$ cat src/rtl/fll_rate_monitor.sv
// FLL rate monitor: counts synchronized master bit-clock rising edges over a
// programmable window of local clocks and compares the count against a target
// with a deadband. Sticky speedup/slowdown interrupts are raised after
// CONSEC_N consecutive out-of-band windows in the same direction.
//
// state | meaning
// IDLE  | monitor off; partial window and run counters discarded
// ARM   | synchronizer settling for SYNC_STAGES+1 cycles, no edges counted
// COUNT | back-to-back windows of W = max(window_len_i, 2) cycles
module fll_rate_monitor #(
    parameter int CNT_W       = 16,
    parameter int WIN_W       = 16,
    parameter int CONSEC_N    = 2,
    parameter int SYNC_STAGES = 2
) (
    input  logic             CLK_IP_i,
    input  logic             RST_IP_i,
    input  logic             enable_i,
    input  logic             bitclk_master_i,
    input  logic [WIN_W-1:0] window_len_i,
    input  logic [CNT_W-1:0] target_cnt_i,
    input  logic [CNT_W-1:0] deadband_i,
    input  logic [1:0]       int_clr_i,
    output logic             Interrupt_speedup_o,
    output logic             Interrupt_slowdown_o,
    output logic [CNT_W-1:0] edge_cnt_o,
    output logic             cnt_valid_o,
    output logic             sat_o
);

    localparam int ARM_W = $clog2(SYNC_STAGES + 1) + 1;
    localparam int RUN_W = 4;
    // ARM counts down from SYNC_STAGES to 0, giving SYNC_STAGES+1 cycles
    localparam logic [ARM_W-1:0] ARM_LOAD = ARM_W'(SYNC_STAGES);
    localparam logic [RUN_W-1:0] RUN_MAX  = RUN_W'(CONSEC_N);
    localparam logic [CNT_W-1:0] CNT_MAX  = '1;

    typedef enum logic [1:0] {IDLE, ARM, COUNT} state_t;

    state_t state_q, state_nxt;

    logic [SYNC_STAGES-1:0] sync_q;
    logic                   hist_q;
    logic                   rise;
    logic [ARM_W-1:0]       arm_cnt_q;
    logic [WIN_W-1:0]       win_cnt_q;
    logic [WIN_W-1:0]       win_load;
    logic [CNT_W-1:0]       cnt_q, cnt_inc;
    logic                   sat_q, sat_inc;
    logic                   arm_load, count_start, count_en, win_last;
    logic [CNT_W:0]         cnt_ext, tgt_ext, db_ext;
    logic                   fast, slow, fast_set, slow_set;
    logic [RUN_W-1:0]       fast_run_q, slow_run_q, fast_run_nxt, slow_run_nxt;

    // State register
    always_ff @(posedge CLK_IP_i) begin
        if (RST_IP_i) state_q <= IDLE;
        else          state_q <= state_nxt;
    end

    // Next-state logic; dropping enable returns to IDLE from any state
    always_comb begin
        state_nxt = state_q;
        if (!enable_i) begin
            state_nxt = IDLE;
        end else begin
            case (state_q)
                IDLE:    state_nxt = ARM;
                ARM:     if (arm_cnt_q == '0) state_nxt = COUNT;
                COUNT:   state_nxt = COUNT;
                default: state_nxt = IDLE;
            endcase
        end
    end

    // FSM-derived control strobes
    always_comb begin
        arm_load    = (state_q == IDLE) && enable_i;
        count_start = (state_q == ARM) && enable_i && (arm_cnt_q == '0);
        count_en    = (state_q == COUNT) && enable_i;
        win_last    = count_en && (win_cnt_q == '0);
    end

    // Master clock synchronizer plus history flop for edge detection
    always_ff @(posedge CLK_IP_i) begin
        if (RST_IP_i) begin
            sync_q <= '0;
            hist_q <= 1'b0;
        end else begin
            sync_q <= {sync_q[SYNC_STAGES-2:0], bitclk_master_i};
            hist_q <= sync_q[SYNC_STAGES-1];
        end
    end

    // Edge detect, clamped window reload value and saturating increment
    always_comb begin
        rise     = sync_q[SYNC_STAGES-1] & ~hist_q;
        win_load = (window_len_i < WIN_W'(2)) ? WIN_W'(1) : window_len_i - WIN_W'(1);
        cnt_inc  = cnt_q;
        sat_inc  = sat_q;
        if (rise) begin
            if (cnt_q == CNT_MAX) sat_inc = 1'b1;
            else                  cnt_inc = cnt_q + CNT_W'(1);
        end
    end

    // ARM settle timer and window down-counter
    always_ff @(posedge CLK_IP_i) begin
        if (RST_IP_i) begin
            arm_cnt_q <= '0;
            win_cnt_q <= '0;
        end else begin
            if (arm_load)
                arm_cnt_q <= ARM_LOAD;
            else if (state_q == ARM && arm_cnt_q != '0)
                arm_cnt_q <= arm_cnt_q - ARM_W'(1);
            if (count_start || win_last)
                win_cnt_q <= win_load;
            else if (count_en)
                win_cnt_q <= win_cnt_q - WIN_W'(1);
        end
    end

    // Edge accumulation and publication of each completed window
    always_ff @(posedge CLK_IP_i) begin
        if (RST_IP_i) begin
            cnt_q       <= '0;
            sat_q       <= 1'b0;
            edge_cnt_o  <= '0;
            sat_o       <= 1'b0;
            cnt_valid_o <= 1'b0;
        end else begin
            cnt_valid_o <= win_last;
            if (win_last) begin
                edge_cnt_o <= cnt_inc;
                sat_o      <= sat_inc;
                cnt_q      <= '0;
                sat_q      <= 1'b0;
            end else if (count_en) begin
                cnt_q <= cnt_inc;
                sat_q <= sat_inc;
            end else begin
                cnt_q <= '0;
                sat_q <= 1'b0;
            end
        end
    end

    // Band comparison one bit wider than the count so target+deadband cannot wrap
    always_comb begin
        cnt_ext = {1'b0, edge_cnt_o};
        tgt_ext = {1'b0, target_cnt_i};
        db_ext  = {1'b0, deadband_i};
        fast    = cnt_ext > (tgt_ext + db_ext);
        slow    = (cnt_ext + db_ext) < tgt_ext;
        fast_run_nxt = '0;
        slow_run_nxt = '0;
        if (fast) fast_run_nxt = (fast_run_q >= RUN_MAX) ? RUN_MAX : fast_run_q + RUN_W'(1);
        if (slow) slow_run_nxt = (slow_run_q >= RUN_MAX) ? RUN_MAX : slow_run_q + RUN_W'(1);
        fast_set = cnt_valid_o && fast && (fast_run_nxt == RUN_MAX);
        slow_set = cnt_valid_o && slow && (slow_run_nxt == RUN_MAX);
    end

    // Run counters and sticky interrupts; a set beats a coincident clear
    always_ff @(posedge CLK_IP_i) begin
        if (RST_IP_i) begin
            fast_run_q           <= '0;
            slow_run_q           <= '0;
            Interrupt_speedup_o  <= 1'b0;
            Interrupt_slowdown_o <= 1'b0;
        end else begin
            if (state_q == IDLE) begin
                fast_run_q <= '0;
                slow_run_q <= '0;
            end else if (cnt_valid_o) begin
                fast_run_q <= fast_run_nxt;
                slow_run_q <= slow_run_nxt;
            end
            if (fast_set) begin
                Interrupt_speedup_o  <= 1'b1;
                Interrupt_slowdown_o <= 1'b0;
            end else if (slow_set) begin
                Interrupt_slowdown_o <= 1'b1;
                Interrupt_speedup_o  <= 1'b0;
            end else begin
                if (int_clr_i[1]) Interrupt_speedup_o  <= 1'b0;
                if (int_clr_i[0]) Interrupt_slowdown_o <= 1'b0;
            end
        end
    end

endmodule

$ cat config.mk
export PLATFORM = ihp-sg13g2
export DESIGN_NAME = fll_rate_monitor
export DESIGN_NICKNAME = d
export VERILOG_FILES = /design/src/rtl/fll_rate_monitor.sv
export SDC_FILE = /design/constraint.sdc
export NUM_CORES = 1
export LEC_CHECK = 0
export BUFFER_PORTS_ARGS = -buffer_cell sg13g2_buf_2
export CAP_MARGIN = 10
export CORE_UTILIZATION = 66
export DETAILED_ROUTE_END_ITERATION = 7
export GPL_TIMING_DRIVEN = 0
export HOLD_SLACK_MARGIN = 0.06
export PLACE_DENSITY = 0.89
export SYNTH_ARGS = -nofsm -noshare
export SYNTH_HDL_FRONTEND = slang
export SYNTH_SLANG_ARGS = --single-unit
$ cat constraint.sdc
create_clock -name CLK_IP_i -period 7.7 [get_ports CLK_IP_i]
set_clock_uncertainty 0.2 [all_clocks]
set_input_delay 1.54 -clock CLK_IP_i [delete_from_list [all_inputs] [get_ports CLK_IP_i]]
set_output_delay 1.54 -clock CLK_IP_i [all_outputs]
set_load 0.02 [all_outputs]
==> run summary, run 1 <==
outcome: finished, violations left
failing checks: max-fanout violations
vias in the first global route: 6,088
most used cell, CP: o21ai_1
CP Data Required Time: 7710 ps
final hold vios: 0
Rel. slew slack: 0.8779
share of cells above drive strength 1: 0.1211
Initial Util: 0.6849
average wire per standard cell: 22.79 um
Multi-input gate area: 0.006615 sq mm
Post-CTS Hold Fix Bufs: 0
fin nets: 1,065
total track usage: 0.1194
slowest CP cell: xnor2_1
critical path arrival: 3820 ps
CP Buf/Inv Count: 3
Worst VDD drop: 1096 uV
Metal4 wire len: 1.609 mm
clk slew on worst S/H paths: 30 ps
CP Capture Point: Interrupt_slowdown_o
Cell variety after synth: 38
die height: 163.8 um
worst-path fanout max: 8
Metal3 wire len: 9.385 mm
drt pass-1 iters: 5
filler cell count: 700
Syn-to-layout area delta: 14.96%
WL final: 23.34 mm
Leak: 293.1 nW
DRC: 0
RD Place Congestion: 0.5386
Pwr Total: 0.8789 mW
CP Class: input port to flip-flop
placed inst area: 0.01211 sq mm
DIE WIDTH: 163.8 um
Bufs on Longest Clock Path: 2
number of synthesized register bits: 65
clock sinks: 65
worst setup path start: deadband_i[7]
vias post-DR: 6,432
post-detail-place hpwl: 18.82 mm
largest net degree at the start of global routing: 17
Reg area: 0.003184 sq mm
Die Footprint: 0.02683 sq mm
Pwr per Cell Area: 69.82 mW/mm^2
Worst R2R Start: edge_cnt_o[1]
ordered cell list for the critical path: buf_16 -> buf_1 -> xnor2_1 -> nor3_2 -> a221oi_1 -> o21ai_1 -> buf_4 -> o21ai_1 -> nand4_1 -> o21ai_1 -> mux2_2 -> or3_1 -> a22oi_1 -> o21ai_1 -> o21ai_1 -> and3_1
# Taps: 0
post-synthesis cell count: 845
RSZ-0062 raised after global routing: no
Max Slew Vio Count: 0
ant diodes: 0
final setup violation count: 0
drt initial violations: 500
TritonCTS Buffers: 17
max-fanout violation count: 1
post-cts sizing count: 0
# IOs: 74
Slew @ Worst Pin: 306.1 ps
uppermost layer routed: Metal4
root buffer cell: buf_4
Max Clk Rate: 262.8 MHz
CP delay by family, top: compound AO/OA/AOI/OAI gates
Max Cap Viol: 0
most frequent cells in the layout: a21oi_1, nor2_1, o21ai_1
first-pass GRT wire length: 37.74 mm
post-synthesis cell area: 0.01095 sq mm
Final Cycle Share: 0.4941
Core Region: 0.01599 sq mm
Vias/cell: 6.281
mean post-synth cell area: 12.96 sq um
total grt overflow: 0
Setup TNS: 0 ps
DRT Metal2 WL: 12.35 mm
Skew-Pair Late Insertion Delay: 330 ps
CP Launch Type: input port
Seq/Total Area, Yosys: 0.2908
std cell rows: 33
post-route ant nets: 0
Port Buf Inserts: 54
cells on worst reg2reg path: 16
critical path depth in cells: 16
Hold WC Path Type: flip-flop to flip-flop
commonest non-fill, non-tap cell in the layout: a21oi_1
fin crit period: 3804 ps
Design Area, Final: 0.01259 sq mm
reg2reg end: Interrupt_speedup_o
synth warn: 1
CP peak stage delay: 310 ps
initial antenna violation count: 0
predominant post-synthesis flop cell: dfrbpq_1
Worst setup EP type: flip-flop
Setup Fix Bufs, Post-CTS: 0
CTS tree: built
reg-to-reg slack, setup: 4940 ps
H-Tree Level Count: 4
==> sequential cells by signal, indices dropped and copies added, names as in the netlist, 2 cells and up <==
name / flops
cnt_q: 16
edge_cnt_o: 16
win_cnt_q: 16
arm_cnt_q: 3
fast_run_q: 2
slow_run_q: 2
state_q: 2
sync_q: 2
==> power by group <==
part           switching (mW)  total [mW]  internal, mW
Clock                   0.101       0.264         0.162
Combinational          0.0859       0.145        0.0591
Sequential            0.00384       0.470         0.466
==> per-stage QoR <==
step                instances  utilization  hold slack, ps  worst slack, ps
floorplan                 909            -           46.36             4085
global placement          963       0.7446           58.38             3765
detailed placement        992       0.7578           64.12             3584
CTS                      1024       0.7874           74.65             3925
global route             1024       0.7874           95.17             3721
finish                   1024       0.7874           74.27             3896
==> metal layers <==
layer | global-route usage | vias up
Metal1 | - | 3234
Metal2 | 0.3225 | 2869
Metal3 | 0.1692 | 329
Metal4 | 0.003583 | 0
Metal5 | 0 | -
==> logic make-up (layout without fill, tap and decap cells) <==
group,count (synthesis),after routing,share of synthesized area
xor+xnor,75,75,0.09943
buf+inv,112,227,0.1044
other cells,1,65,0.0006628
simple gates,358,358,0.2883
flops,65,65,0.2908
compound gates,230,230,0.2096
mux,4,4,0.006794
==> cell usage after synthesis (28+ instances only) <==
library cell	count	area, sq um
inv_1	39	212.3
nand2_1	64	464.5
a21oi_1	102	925.3
and2_1	31	281.2
nor3_1	34	308.4
nor2_1	85	616.9
dfrbpq_1	65	3184
buf_1	35	254.0
o21ai_1	74	671.3
nor2b_1	28	254.0
xnor2_1	50	725.8
==> area by class of cell <==
class                           count  share of cell area
Multi-Input combinational cell    667              0.5255
Buffer                             73             0.07394
Sequential cell                    65              0.2530
Clock buffer                       17             0.03113
Timing Repair Buffer               83             0.05564
Inverter                           39             0.01686
Tie cell                           65             0.03747
Clock inverter                     15            0.006486
==> how the worst min path moves through the flow <==
stage	from	to	cells after the start	slack [ps]
floorplan	sync_q[0]	sync_q[1]	1	50
global placement	sync_q[0]	sync_q[1]	1	60
detailed placement	sync_q[1]	hist_q	1	60
CTS	sync_q[1]	hist_q	1	70
global route	sync_q[1]	hist_q	1	100
finish	sync_q[1]	hist_q	1	70
Power figures use the tool's default switching activity.
==> run 2: changes to the inputs <==
CORE_UTILIZATION = 55   (was 66)
PLACE_DENSITY = 0.79   (was 0.89)
clock period = 3.2 ns   (was 7.7 ns; I/O delays follow)
==> run 2 against run 1 <==
Against the previous run:
- the run still ends with max-fanout violations unresolved
- die area rose by 16%
- critical path depth increased by 3
- register-to-register slack got worse by 4500 ps
- sequential power is 140% higher
==> run summary, run 2 (synthesis results as in run 1) <==
outcome: finished, violations left
failing checks: max-fanout violations
Initial Util: 0.5721
Post-CTS Hold Fix Bufs: 0
die height: 176.1 um
# Taps: 0
Setup Fix Bufs, Post-CTS: 0
std cell rows: 36
drt initial violations: 254
Multi-input gate area: 0.006615 sq mm
RD Place Congestion: 0.4858
max-fanout violation count: 1
clock sinks: 65
Sequential Power Share: 0.445
placed inst area: 0.01211 sq mm
reg-to-reg slack, setup: 470 ps
Pwr per Cell Area: 196.4 mW/mm^2
post-detail-place hpwl: 17.35 mm
total grt overflow: 0
drt pass-1 iters: 5
fin crit period: 2933 ps
Rel. slew slack: 0.8854
internal power component: 2.026 mW
Bufs on Longest Clock Path: 2
root buffer cell: buf_8
Max Cap Viol: 0
Worst setup EP type: flip-flop
Worst R2R Start: edge_cnt_o[1]
vias post-DR: 6,039
post-cts sizing count: 0
final hold vios: 0
most used cell, CP: o21ai_1
Max Clk Rate: 340.9 MHz
Vias/cell: 5.892
Die Footprint: 0.03101 sq mm
CP Class: input port to flip-flop
Clock power frac: 0.421
WL final: 21.76 mm
commonest non-fill, non-tap cell in the layout: a21oi_1
worst setup path start: deadband_i[3]
Leak: 453.4 nW
Pwr Total: 2.544 mW
Design Area, Final: 0.01295 sq mm
CTS tree: built
CP Launch Type: input port
Min Hold Slack: 60.23 ps
vias in the first global route: 6,071
Core Region: 0.01914 sq mm
largest net degree at the start of global routing: 17
Sw Share: 0.2033
cells on worst reg2reg path: 15
CP Capture Point: Interrupt_slowdown_o
Syn-to-layout area delta: 18.29%
final setup violation count: 0
reg2reg end: Interrupt_speedup_o
ordered cell list for the critical path: buf_2 -> buf_4 -> buf_1 -> a22oi_1 -> nand2_1 -> o21ai_1 -> buf_4 -> o21ai_1 -> buf_4 -> o21ai_1 -> nand4_1 -> buf_1 -> a221oi_1 -> o21ai_1 -> or3_1 -> a22oi_1 -> o21ai_1 -> o21ai_1 -> and3_1
worst-path fanout max: 8
clk slew on worst S/H paths: 30 ps
Final Cycle Share: 0.9167
Reg area: 0.003184 sq mm
Slew @ Worst Pin: 287.4 ps
total track usage: 0.09645
filler cell count: 1,037
average wire per standard cell: 21.23 um
Worst VDD drop: 4486 uV
# IOs: 74
min setup slack post-route: 266.6 ps
slowest CP cell: nand4_1
DIE WIDTH: 176.1 um
first-pass GRT wire length: 35.42 mm
share of cells above drive strength 1: 0.1210
top flop regs: cnt_q x16, edge_cnt_o x16, win_cnt_q x16
fin nets: 1,066
Port Buf Inserts: 54
Setup TNS: 0 ps
CP peak stage delay: 220 ps
H-Tree Level Count: 4
DRC: 0
pre-CTS setup slack: -76.01 ps
post-route ant nets: 0
most frequent cells in the layout: a21oi_1, nor2_1, o21ai_1
logic gate share of total power: 0.134
Skew-Pair Late Insertion Delay: 290 ps
TritonCTS Buffers: 17
CP Data Required Time: 3180 ps
sw power: 0.5171 mW
critical path arrival: 2910 ps
initial antenna violation count: 0
Hold WC Path Type: flip-flop to flip-flop
ant diodes: 0
Max Slew Vio Count: 0
## run 2: cell types whose count changed in the layout (fill, tap and decap cells not counted)
| cell | delta |
|---|---|
| buf_16 | +16 |
| buf_1 | +1 |
| buf_8 | -15 |
| buf_4 | -1 |
## run 2: per-layer routing
| layer | part of all wire | GRT usage | wire length (um) |
|---|---|---|---|
| Metal2 | 0.52 | 0.2372 | 11230 |
| Metal5 | 0.0023 | 0.0007989 | 49 |
| Metal4 | 0.034 | 0.003206 | 732 |
| Metal3 | 0.45 | 0.1538 | 9753 |
## run 2: worst min-delay path by stage
| stage | start | endpoint | slack [ps] | depth (start not counted) |
|---|---|---|---|---|
| after floorplan | sync_q[0] | sync_q[1] | 50 | 1 |
| final | sync_q[0] | sync_q[1] | 60 | 1 |
| after CTS | sync_q[0] | sync_q[1] | 60 | 1 |
| after detailed placement | sync_q[0] | sync_q[1] | 50 | 1 |
| after global routing | sync_q[0] | sync_q[1] | 80 | 1 |
| after global placement | sync_q[0] | sync_q[1] | 50 | 1 |
## run 2: stage by stage
stage               std cells  utilization
floorplan                 909            -
global placement          963       0.6220
detailed placement        992       0.6330
CTS                      1024       0.6764
global route             1025       0.6768
finish                   1025       0.6768
## run 2: power by group through the flow
stage               combinational, mW  sequential (mW)  clock [mW]
floorplan                       0.255             1.14           0
global placement                0.323             1.14           0
detailed placement              0.334             1.14           0
CTS                             0.336             1.13        1.09
global route                    0.380             1.13        1.12
finish                          0.341             1.13        1.07
## run 2: cell type report
| class | instances | area share |
|---|---|---|
| flip-flops and latches | 65 | 0.2458 |
| repair buffers | 84 | 0.05463 |
| inverters | 39 | 0.01639 |
| plain buffers | 73 | 0.07186 |
| multi-input cells | 667 | 0.5107 |
| clock buffers | 17 | 0.05785 |
| tie cells | 65 | 0.03642 |
| clock inverters | 15 | 0.006303 |
## run 2: critical path: cells and delay by family
family / cells / cell delay (ps)
buf+inv: 6 / 670
compound gates: 9 / 1010
simple gates: 4 / 590
==> run 3: changes to the inputs <==
ABC_AREA = 1   (was unset)
CORE_UTILIZATION = 54   (was 55)
==> run 3 against run 2 <==
Against the previous run:
- the flow still finishes with violations (max-fanout violations)
- synthesized cell count fell by 0.95%
- via count fell by 13%
- setup slack improved by 220 ps
- area after synthesis down 13%
- worst hold slack gained 11 ps
- maximum frequency is 7.9% higher
- clock power decreased by 41%
- register-to-register slack better by 30 ps
- utilization is 1.8 points lower
- non-clock buffer count is 57 lower
- combinational power decreased by 16%
- critical path type unchanged
==> run summary, run 3 <==
reg2reg end: win_cnt_q[1]
post-synthesis cell count: 837
Hold WC Path Type: flip-flop to flip-flop
CP Capture Point: Interrupt_speedup_o
DIE WIDTH: 167.8 um
Reg area: 0.003184 sq mm
Slew @ Worst Pin: 240.2 ps
Rel. slew slack: 0.9042
std cell rows: 34
Skew-Pair Late Insertion Delay: 330 ps
reg-to-reg slack, setup: 500 ps
Final Core Density: 0.6591
outcome: finished, violations left
placed cell count: 987
commonest non-fill, non-tap cell in the layout: nand2_1
Bufs on Longest Clock Path: 2
Worst R2R Start: win_cnt_q[0]
predominant post-synthesis flop cell: dfrbpq_1
placed inst area: 0.01075 sq mm
Pwr per Cell Area: 182.6 mW/mm^2
synth warn: 1
H-Tree Level Count: 4
vias in the first global route: 5,273
worst-path fanout max: 4
Metal4 wire len: 445 um
total track usage: 0.08421
CTS tree: built
Seq/Total Area, Yosys: 0.3342
post-detail-place hpwl: 14.09 mm
cells on worst reg2reg path: 35
Clock power frac: 0.307
Max Slew Vio Count: 0
max-fanout violation count: 1
logic gate share of total power: 0.140
drt initial violations: 282
Setup Fix Bufs, Post-CTS: 0
Setup TNS: 0 ps
Final Cycle Share: 0.8492
# Taps: 0
Metal3 wire len: 7.291 mm
worst setup path start: deadband_i[0]
largest net degree at the start of global routing: 17
Cell variety after synth: 31
DRT Metal2 WL: 9.336 mm
average wire per standard cell: 16.77 um
Max Cap Viol: 0
sw power: 0.4247 mW
Core Region: 0.01703 sq mm
TritonCTS Buffers: 17
# IOs: 74
first-pass GRT wire length: 28.79 mm
CP Class: input port to flip-flop
Worst setup EP type: flip-flop
total grt overflow: 0
Design Area, Final: 0.01122 sq mm
most frequent cells in the layout: nand2_1, inv_1, nor2_1
CP Launch Type: input port
fin crit period: 2718 ps
Sequential Power Share: 0.553
Worst VDD drop: 3545 uV
failing checks: max-fanout violations
critical path arrival: 2720 ps
top post-synthesis cells by count: nand2_1, inv_1, nor2_1
RSZ-0062 raised after global routing: no
initial antenna violation count: 0
Max Clk Rate: 368.0 MHz
ant diodes: 0
post-synthesis cell area: 0.009529 sq mm
most frequent cell after synthesis: nand2_1
CP Data Required Time: 3200 ps
die height: 167.8 um
final setup violation count: 0
DRC: 0
Vias/cell: 5.155
Post-CTS Hold Fix Bufs: 0
mean post-synth cell area: 11.38 sq um
fin nets: 1,060
vias post-DR: 5,253
Port Buf Inserts: 72
number of synthesized register bits: 65
final hold vios: 0
area leader, netlist: dfrbpq_1
root buffer cell: buf_4
internal power component: 1.624 mW
Leak: 407.7 nW
clk slew on worst S/H paths: 30 ps
area share of the largest cell type after synthesis: 0.3342
Min Hold Slack: 71.21 ps
Initial Util: 0.5597
drt pass-1 iters: 4
Syn-to-layout area delta: 17.77%
Sw Share: 0.2073
post-route ant nets: 0
Non-Filler Instances: 1,019
WL final: 17.09 mm
clock sinks: 65
RD Place Congestion: 0.4811
post-cts sizing count: 0
share of cells above drive strength 1: 0.1531
Multi-input gate area: 0.005478 sq mm
filler cell count: 953
ranking of synthesized cells by area: dfrbpq_1, nand2_1, a21oi_1
top flop regs: cnt_q x16, edge_cnt_o x16, win_cnt_q x16
Die Footprint: 0.02817 sq mm
[run 3: cell types whose count changed in the layout (fill, tap and decap cells not counted), sizes merged, moves of 27 or more]
| cell | delta |
|---|---|
| nand3 | +32 |
| nand2 | +170 |
| buf | -57 |
| inv | +89 |
| and2 | -27 |
| xnor2 | -33 |
| a21oi | -27 |
[run 3: cells by family after synthesis]
family                    after synthesis  share of synthesized area
other                                   1                  0.0007616
AOI/OAI and AO/OA                     145                     0.1449
xor gates and xnor gates               25                    0.03808
DFF                                    65                     0.3342
and+or+nand+nor                       459                     0.3919
buffers and inverters                 142                    0.09025
[run 3: final cells by class]
type | count | share of cell area
inverter | 128 | 0.06548
sequential | 65 | 0.2837
tie | 65 | 0.04204
clock buffer | 17 | 0.03492
clock inverter | 15 | 0.007276
multi-input combinational | 629 | 0.4881
timing repair buffer | 86 | 0.06726
buffer | 14 | 0.01116
[run 3: power groups by stage]
stage	Sequential, mW	Clock, mW	Combinational [mW]
floorplan	1.14	0	0.208
global placement	1.14	0	0.273
detailed placement	1.14	0	0.283
CTS	1.13	0.643	0.284
global route	1.13	0.685	0.324
finish	1.13	0.629	0.286
[run 3: layer usage]
layer	up-vias	part of all wire	global-route usage
Metal5	-	0.00099	0
Metal4	2	0.026	0.0006461
Metal3	77	0.43	0.1304
Metal2	2184	0.55	0.2155
Metal1	2990	-	-
[run 3: worst max-delay path, cell delays in order]
cell	delay, ps
buf_2	80
nand2_2	70
inv_4	40
a21oi_2	60
nand2_2	40
nand3_1	110
nand2_2	70
nand3_1	140
nand2_1	70
nand2b_2	70
nand2_2	50
nand3_1	130
nand2_2	60
nand3_1	140
nand2_2	60
nand3_1	140
nand2_2	60
nand3_1	120
nand3_1	80
nand3_1	120
nand2_2	50
nand3_1	150
nand2_1	80
a21oi_2	60
[run 3: worst min path at each step]
stage                    from        end  slack, ps  depth (start not counted)
global placement    sync_q[0]  sync_q[1]         50                          1
floorplan           sync_q[0]  sync_q[1]         50                          1
CTS                 sync_q[1]     hist_q         70                          2
global route        sync_q[0]  sync_q[1]         80                          1
finish              sync_q[0]  sync_q[1]         70                          1
detailed placement  sync_q[0]  sync_q[1]         60                          1
[run 3: per-stage QoR]
step,worst slack (ps),total power [mW]
final,482.4,2.049
after global routing,214.7,2.143
after CTS,491.5,2.060
after detailed placement,144.0,1.428
after global placement,204.9,1.417
after floorplan,617.4,1.353
